<file path="config.mk">
export PLATFORM = ihp-sg13g2
export DESIGN_NAME = bcd_scan_display
export DESIGN_NICKNAME = d
export VERILOG_FILES = /design/src/rtl/bcd_scan_display.sv
export SDC_FILE = /design/constraint.sdc
export NUM_CORES = 1
export LEC_CHECK = 0
export ABC_AREA = 1
export ABC_CLOCK_PERIOD_IN_PS = 1700
export BUFFER_PORTS_ARGS = -buffer_cell sg13g2_buf_2
export CORE_UTILIZATION = 55
export CTS_CLUSTER_DIAMETER = 120
export CTS_CLUSTER_SIZE = 7
export DETAILED_ROUTE_END_ITERATION = 8
export PLACE_DENSITY = 0.81
export SLEW_MARGIN = 25
export SYNTH_ARGS = -nofsm -noshare
export SYNTH_HDL_FRONTEND = slang
export SYNTH_SLANG_ARGS = --single-unit
</file>
<file path="constraint.sdc">
create_clock -name clk -period 1.7 [get_ports clk]
set_input_delay 0.085 -clock clk [delete_from_list [all_inputs] [get_ports clk]]
set_output_delay 0.085 -clock clk [all_outputs]
set_load 0.02 [all_outputs]
</file>
<file path="src/rtl/bcd_scan_display.sv">
// Time-multiplexed seven-segment driver for a chain of BCD digits.
// A snapshot of all digits is taken once per frame, then each digit is shown for
// PRESCALE cycles with optional leading-zero blanking. an/seg are combinational
// decodes of the registered scan state, so they carry no added latency.
module bcd_scan_display #(
    parameter int unsigned DIGITS   = 4,
    parameter int unsigned PRESCALE = 4,
    parameter int unsigned BLANK_LZ = 1
) (
    input  logic                  clk,
    input  logic                  rst_n,
    input  logic [4*DIGITS-1:0]   bcd_in,
    input  logic                  freeze,
    output logic [6:0]            seg,
    output logic [DIGITS-1:0]     an,
    output logic                  frame_done
);

    localparam int unsigned CntW = (PRESCALE > 1) ? $clog2(PRESCALE) : 1;
    localparam int unsigned IdxW = (DIGITS > 1) ? $clog2(DIGITS) : 1;
    localparam logic [CntW-1:0] CntMax = CntW'(PRESCALE - 1);
    localparam logic [IdxW-1:0] IdxMax = IdxW'(DIGITS - 1);

    logic [CntW-1:0]     cnt_q, cnt_d;
    logic [IdxW-1:0]     idx_q, idx_d;
    logic [4*DIGITS-1:0] shadow_q, shadow_d;
    logic                frame_done_q, frame_done_d;

    logic                dwell_end;
    logic                frame_end;
    logic [3:0]          nib;
    logic                sel_lz;
    logic                lz_run;
    logic                blank;

    function automatic logic [6:0] bcd_to_seg(input logic [3:0] d);
        logic [6:0] s;
        case (d)
            4'd0:    s = 7'h3F;
            4'd1:    s = 7'h06;
            4'd2:    s = 7'h5B;
            4'd3:    s = 7'h4F;
            4'd4:    s = 7'h66;
            4'd5:    s = 7'h6D;
            4'd6:    s = 7'h7D;
            4'd7:    s = 7'h07;
            4'd8:    s = 7'h7F;
            4'd9:    s = 7'h6F;
            default: s = 7'h40; // invalid code shows a dash
        endcase
        return s;
    endfunction

    // Next-state: dwell counter, scan index and frame-boundary snapshot.
    always_comb begin
        dwell_end = (cnt_q == CntMax);
        frame_end = dwell_end && (idx_q == IdxMax);
        cnt_d     = dwell_end ? '0 : cnt_q + CntW'(1);
        idx_d     = idx_q;
        if (dwell_end) begin
            idx_d = (idx_q == IdxMax) ? '0 : idx_q + IdxW'(1);
        end
        // freeze only matters on the boundary edge
        shadow_d     = (frame_end && !freeze) ? bcd_in : shadow_q;
        frame_done_d = frame_end;
    end

    // State registers with synchronous active-low reset.
    always_ff @(posedge clk) begin
        if (!rst_n) begin
            cnt_q        <= '0;
            idx_q        <= '0;
            shadow_q     <= '0;
            frame_done_q <= 1'b0;
        end else begin
            cnt_q        <= cnt_d;
            idx_q        <= idx_d;
            shadow_q     <= shadow_d;
            frame_done_q <= frame_done_d;
        end
    end

    // Digit select, nibble mux and leading-zero detection, scanning from the MSD down.
    always_comb begin
        an     = '0;
        nib    = 4'd0;
        sel_lz = 1'b0;
        lz_run = 1'b1;
        for (int i = int'(DIGITS) - 1; i >= 0; i--) begin
            // lz_run stays set while this digit and all above it are zero
            lz_run = lz_run & (shadow_q[4*i +: 4] == 4'd0);
            if (idx_q == IdxW'(i)) begin
                an[i]  = 1'b1;
                nib    = shadow_q[4*i +: 4];
                sel_lz = lz_run;
            end
        end
        blank = (BLANK_LZ != 0) && sel_lz && (idx_q != '0);
        seg   = blank ? 7'h00 : bcd_to_seg(nib);
    end

    assign frame_done = frame_done_q;

endmodule

</file>
After elaboration in Yosys (flattened, before gate mapping)
Memories as Yosys holds them, arrays and structs flattened.
Index checks and enable logic that the tools add are counted.
{"block": "op_classes", "n_addsub": 2, "eq_ne": 4, "bitwise_logic": 4, "reduce_logical": 11, "mux": 14}
{"cell": "zero test 4 bit", "count": 4}
{"cell": "two-way mux 4 bit", "count": 4}
{"cell": "two-way mux 1 bit", "count": 8}
{"cell": "two-way mux 7 bit", "count": 1}
{"cell": "== test 2 bit, second input constant", "count": 3}
{"cell": "adder 2 x 1 -> 2 bit, second input constant", "count": 2}
{"cell": "AND 1 bit", "count": 3}
{"cell": "logical AND 1 bit", "count": 3}
{"cell": "== test 2 x 1 -> 1 bit, second input constant", "count": 1}
{"cell": "zero test 2 bit", "count": 1}
{"cell": "two-way mux 2 bit", "count": 1}
{"cell": "nonzero test 2 bit", "count": 1}
{"cell": "OR reduction 2 bit", "count": 1}
{"cell": "zero test 1 bit", "count": 1}
{"cell": "NOT 1 bit", "count": 1}
{"block": "word_totals", "inputBits": 19, "output_inout_bits": 12, "romBits": 112, "memories": 1, "register_bits": 21}
{"name": "(name not given)", "depth": 16, "word_bits": 7, "rd": 1, "rd_clocked_by_memory_dff": 0, "wr": 0, "line_no": "38", "source": "case (d)"}

Logic depth before layout (Yosys ltp)
{"block": "logic_depth", "ltp_word": 7, "ltp_mapped": 11, "mapped_depth_nobuf": 10}

Worst setup path after synthesis
OpenSTA, ideal clock, no wires.
{"block": "synth_path", "path_kind": "reg2out", "start": "register idx_q[1]", "end": "output seg[3]", "t_required_ns": 1.615, "t_arrival_ns": 0.923, "stages_incl_launch_ff": 11, "slack_ns": 0.692, "path_cell_list": "dfrbpq_1 buf_16 inv_8 nor2_2 nand2_1 o21ai_1 nor2_1 inv_2 nor2_1 nor2b_1 nor2b_1"}
{"block": "synth_between", "elab_chain_len": 7, "elab_cells_between_ends": 16}
{"item": "start: declaration", "line_no": "25", "source": "logic [IdxW-1:0] idx_q, idx_d;"}
{"item": "start signal: assignment", "line_no": "77", "source": "idx_q <= idx_d;"}
{"item": "== test 2 bit", "line_no": "92", "source": "if (idx_q == IdxW'(i)) begin"}
{"item": "two-way mux 4 bit / two-way mux 1 bit (equally long branches) (4 in a row)", "line_no": "92"}
{"item": "memory read (16 x 7 bit) / logical AND 1 bit (equally long branches)"}
{"item": "two-way mux 7 bit (*)", "line_no": "99", "source": "seg = blank ? 7'h00 : bcd_to_seg(nib);"}
{"item": "end: declaration", "line_no": "14", "source": "output logic [6:0] seg,"}
Mark *: on every way between the ends. The rest lies on a longest branch, timed or not.

Final worst setup path
Ends and elaborated chain as after synthesis.

==> impl_summary.log <==
[metrics] run status: complete, no violations
[metrics] critical path fanouts, max: 8
[metrics] utilization of the core after routing: 0.657
[metrics] Chip Width: 101 um
[metrics] DRT antenna net count: 0
[metrics] vias after detailed routing: 1200
[metrics] Avg WL per Cell: 17.5 um
[metrics] final hold slack: 0.0806 ns
[metrics] Root Buffer: sg13g2_buf_2
[metrics] worst path arrival time: 1.37 ns
[metrics] clock skew: 0.00532 ns
[metrics] post-layout minimum cycle time: 1.45 ns
[metrics] leading cell type in the layout, fill and taps excluded: sg13g2_buf_2
[metrics] register cell area after layout: 1030 um2
[metrics] GR Overflow Total: 0
[metrics] final weighted congestion of routability-driven global placement: 0.496
[metrics] max-fanout violation count: 0
[metrics] tapcells inserted: 0
[metrics] setup repair after global routing missed its margin: false
[metrics] critical setup path kind: reg -> out
[metrics] first-pass GRT wire length: 7.23 mm
[metrics] proportion of power drawn by flip-flops and latches: 0.728
[metrics] Starting Density: 0.570
[metrics] slew margin rel.: 0.916
[metrics] CTS H-tree depth: 2
[metrics] DP Worst Slack: 0.406 ns
[metrics] reported net switching power: 0.000159 W
[metrics] areal power density over the cells: 336 nW/um2
[metrics] number of nets in the finished design: 250
[metrics] vertical die dimension: 101 um
[metrics] DRC violation count after routing: 0
[metrics] Port Buf Inserts: 30
[metrics] buffer count from post-CTS setup fixing: 0
[metrics] Slew @ Worst Pin: 0.212 ns
[metrics] global-route usage over all layers: 0.0615
[metrics] Synth Cell Area: 2390 um2
[metrics] sink of the worst hold path: shadow_q[0]$_SDFFE_PN0P_
[metrics] placed wire-length estimate after detailed placement: 3.49 mm
[metrics] element type at the critical path end: output pin
[metrics] worst hold path depth: 3
[metrics] top cell type's share of synthesized area: 0.431
[metrics] Cells after Synth: 173
[metrics] Die Footprint: 10200 um2
[metrics] DRT Wirelength: 4.07 mm
[metrics] clock share of power: 0.185
[metrics] number of setup violations in the final report: 0
[metrics] share of layout cells above drive strength 1: 0.228
[metrics] clock transition at the register clock pins on the worst setup and hold paths after CTS: 0.07 ns
[metrics] initial antenna violation count: 0
[metrics] highest attainable clock frequency: 0.688 GHz
[metrics] Hold Buf Count CTS: 0
[metrics] hold path startpoint: rst_n
[metrics] antenna diode count: 0
[metrics] standard cell core area: 4190 um2
[metrics] sink count of the clock tree: 21
[metrics] via count of the first global-routing pass: 1253
[metrics] post-synthesis area per instance: 13.8 um2
[metrics] growth of design area from synthesis to finish: 15.3%
[metrics] Pins Over Slew Limit: 0
[metrics] maximum root-to-sink buffer count: 2
[metrics] Worst Setup Slack, final: 0.246 ns
[metrics] launching element type of the critical path: register
[metrics] total negative slack for setup checks: 0 ns
[metrics] depth of the worst register-to-register path: 7
[metrics] reg-to-reg slack, setup: 0.52 ns
[metrics] share of total power in combinational logic: 0.088
[metrics] class of the tightest hold or removal check: in -> reg
[metrics] most used cells in the layout excluding fill and tap cells: sg13g2_buf_2 (36), sg13g2_inv_1 (27), sg13g2_nand2_1 (27)
[metrics] number of hold violations in the final report: 0
[metrics] worst endpoint required time: 1.62 ns
[metrics] clock tree from TritonCTS: done
[metrics] cell internal pwr: 0.000765 W
[metrics] Final Cycle Share: 0.855
[metrics] portion of the post-synthesis area used by sequential elements: 0.431
[metrics] switching power as a share of total power: 0.172
[metrics] worst reg2reg startpoint: idx_q[0]$_SDFFE_PN0P_
[metrics] vias per cell: 5.17
[metrics] post-cts gate resize count: 0
[metrics] leakage: 101 nW
[metrics] cts bufs inserted: 5
[metrics] violation count after the first detailed-route iteration: 74
[metrics] total of fill cells in the finished design: 232
[metrics] library cell occupying the most area in the post-synthesis netlist: sg13g2_dfrbpq_1
[metrics] post-layout power: 0.000925 W
[metrics] YS warnings: 1
[metrics] maximum number of pins on one net before global-route repair: 9
[metrics] number of different library cells in the post-synthesis netlist: 22
[metrics] I/O pin count: 31
[metrics] Multi-input gate area: 991 um2
[metrics] placement row count: 17
[metrics] insertion delay to the later sink of the worst-skew pair: 0.19 ns
[metrics] number of search-and-repair iterations in the first detailed-routing pass: 4
[metrics] leading cell types by total area after synthesis: sg13g2_dfrbpq_1 (43%), sg13g2_nand2_1 (8.2%), sg13g2_o21ai_1 (7.2%), sg13g2_a21oi_1 (6.8%), sg13g2_nor2_1 (6.1%)
[metrics] number of max-cap violations: 0
[metrics] worst-case vdd ir drop: 3330 uV
[metrics] post-synthesis sequential element count: 21
[metrics] r2r endpoint: shadow_q[13]$_SDFFE_PN0P_
-- metrics by stage --
step	area (um2)	instances
after floorplan	2530	193
final	2750	232
after global placement	2690	224
after detailed placement	2690	224
after CTS	2750	232
after global routing	2750	232
-- cell families (layout without fill, tap and decap cells) --
kind of cell | after synthesis | count (layout) | share of synthesized area
buffers and inverters | 36 | 75 | 0.152
AOI/OAI and AO/OA | 38 | 38 | 0.147
and+or+nand+nor | 77 | 77 | 0.268
other | 1 | 21 | 0.00304
DFF | 21 | 21 | 0.431
-- metal layers --
layer   GRT usage  vias to the layer above  wire [um]
Metal1          -                      656          -
Metal2      0.166                      503       2180
Metal3     0.0906                       39       1700
Metal4          0                        2        177
Metal5          0                        -          3
-- cell usage after synthesis --
cell and number:
sg13g2_a21oi_1 18, sg13g2_a21oi_2 1, sg13g2_buf_1 2, sg13g2_buf_16 2, sg13g2_buf_4 2, sg13g2_buf_8 2
sg13g2_dfrbpq_1 21, sg13g2_inv_1 24, sg13g2_inv_2 2, sg13g2_inv_8 2, sg13g2_nand2_1 27, sg13g2_nand2_2 4
sg13g2_nand2b_1 1, sg13g2_nand2b_2 1, sg13g2_nand3_1 9, sg13g2_nor2_1 20, sg13g2_nor2_2 7, sg13g2_nor2b_1 3
sg13g2_nor3_1 4, sg13g2_nor4_1 1, sg13g2_o21ai_1 19, sg13g2_tiehi 1
-- worst max-delay path, cell delays in order, from the launching register on --
cell             delay, ns
sg13g2_dfrbpq_1       0.24
sg13g2_buf_1          0.22
sg13g2_inv_8          0.06
sg13g2_nand2_1        0.06
sg13g2_o21ai_1        0.08
sg13g2_nor2_1         0.13
sg13g2_inv_2          0.06
sg13g2_nor2_1         0.09
sg13g2_nor2b_1        0.12
sg13g2_nor2b_1        0.04
sg13g2_buf_2          0.09
-- power groups by stage --
stage,logic [W],clock network (W),registers [W]
floorplan,0.0000526,0,0.000685
global placement,0.0000775,0,0.000685
detailed placement,0.0000803,0,0.000686
CTS,0.0000806,0.000177,0.000672
global route,0.0000907,0.000199,0.000671
finish,0.0000811,0.000171,0.000673
-- how the worst max path moves through the flow --
stage | slack (ns) | endpoint | depth (start not counted) | from
5_1_grt | 0.08 | seg[1] | 10 | idx_q[0]$_SDFFE_PN0P_
3_3_place_gp | 0.46 | seg[3] | 10 | idx_q[0]$_SDFFE_PN0P_
2_1_floorplan | 0.69 | seg[3] | 10 | idx_q[1]$_SDFFE_PN0P_
3_5_place_dp | 0.41 | seg[1] | 10 | idx_q[0]$_SDFFE_PN0P_
4_1_cts | 0.18 | seg[1] | 10 | idx_q[0]$_SDFFE_PN0P_
6_report | 0.25 | seg[3] | 10 | idx_q[1]$_SDFFE_PN0P_
-- state kept, by name (all words and copies together), names as in the netlist --
signal / cells
cnt_q: 2
frame_done: 1
idx_q: 2
shadow_q: 16
-- layout make-up --
type / instances / share of cell area
Timing Repair Buffer: 39 / 0.123
Sequential cell: 21 / 0.374
Clock buffer: 5 / 0.0165
Multi-Input combinational cell: 115 / 0.360
Clock inverter: 3 / 0.00593
Tie cell: 21 / 0.0553
Inverter: 28 / 0.0659
(Power assumes the default switching activity.)
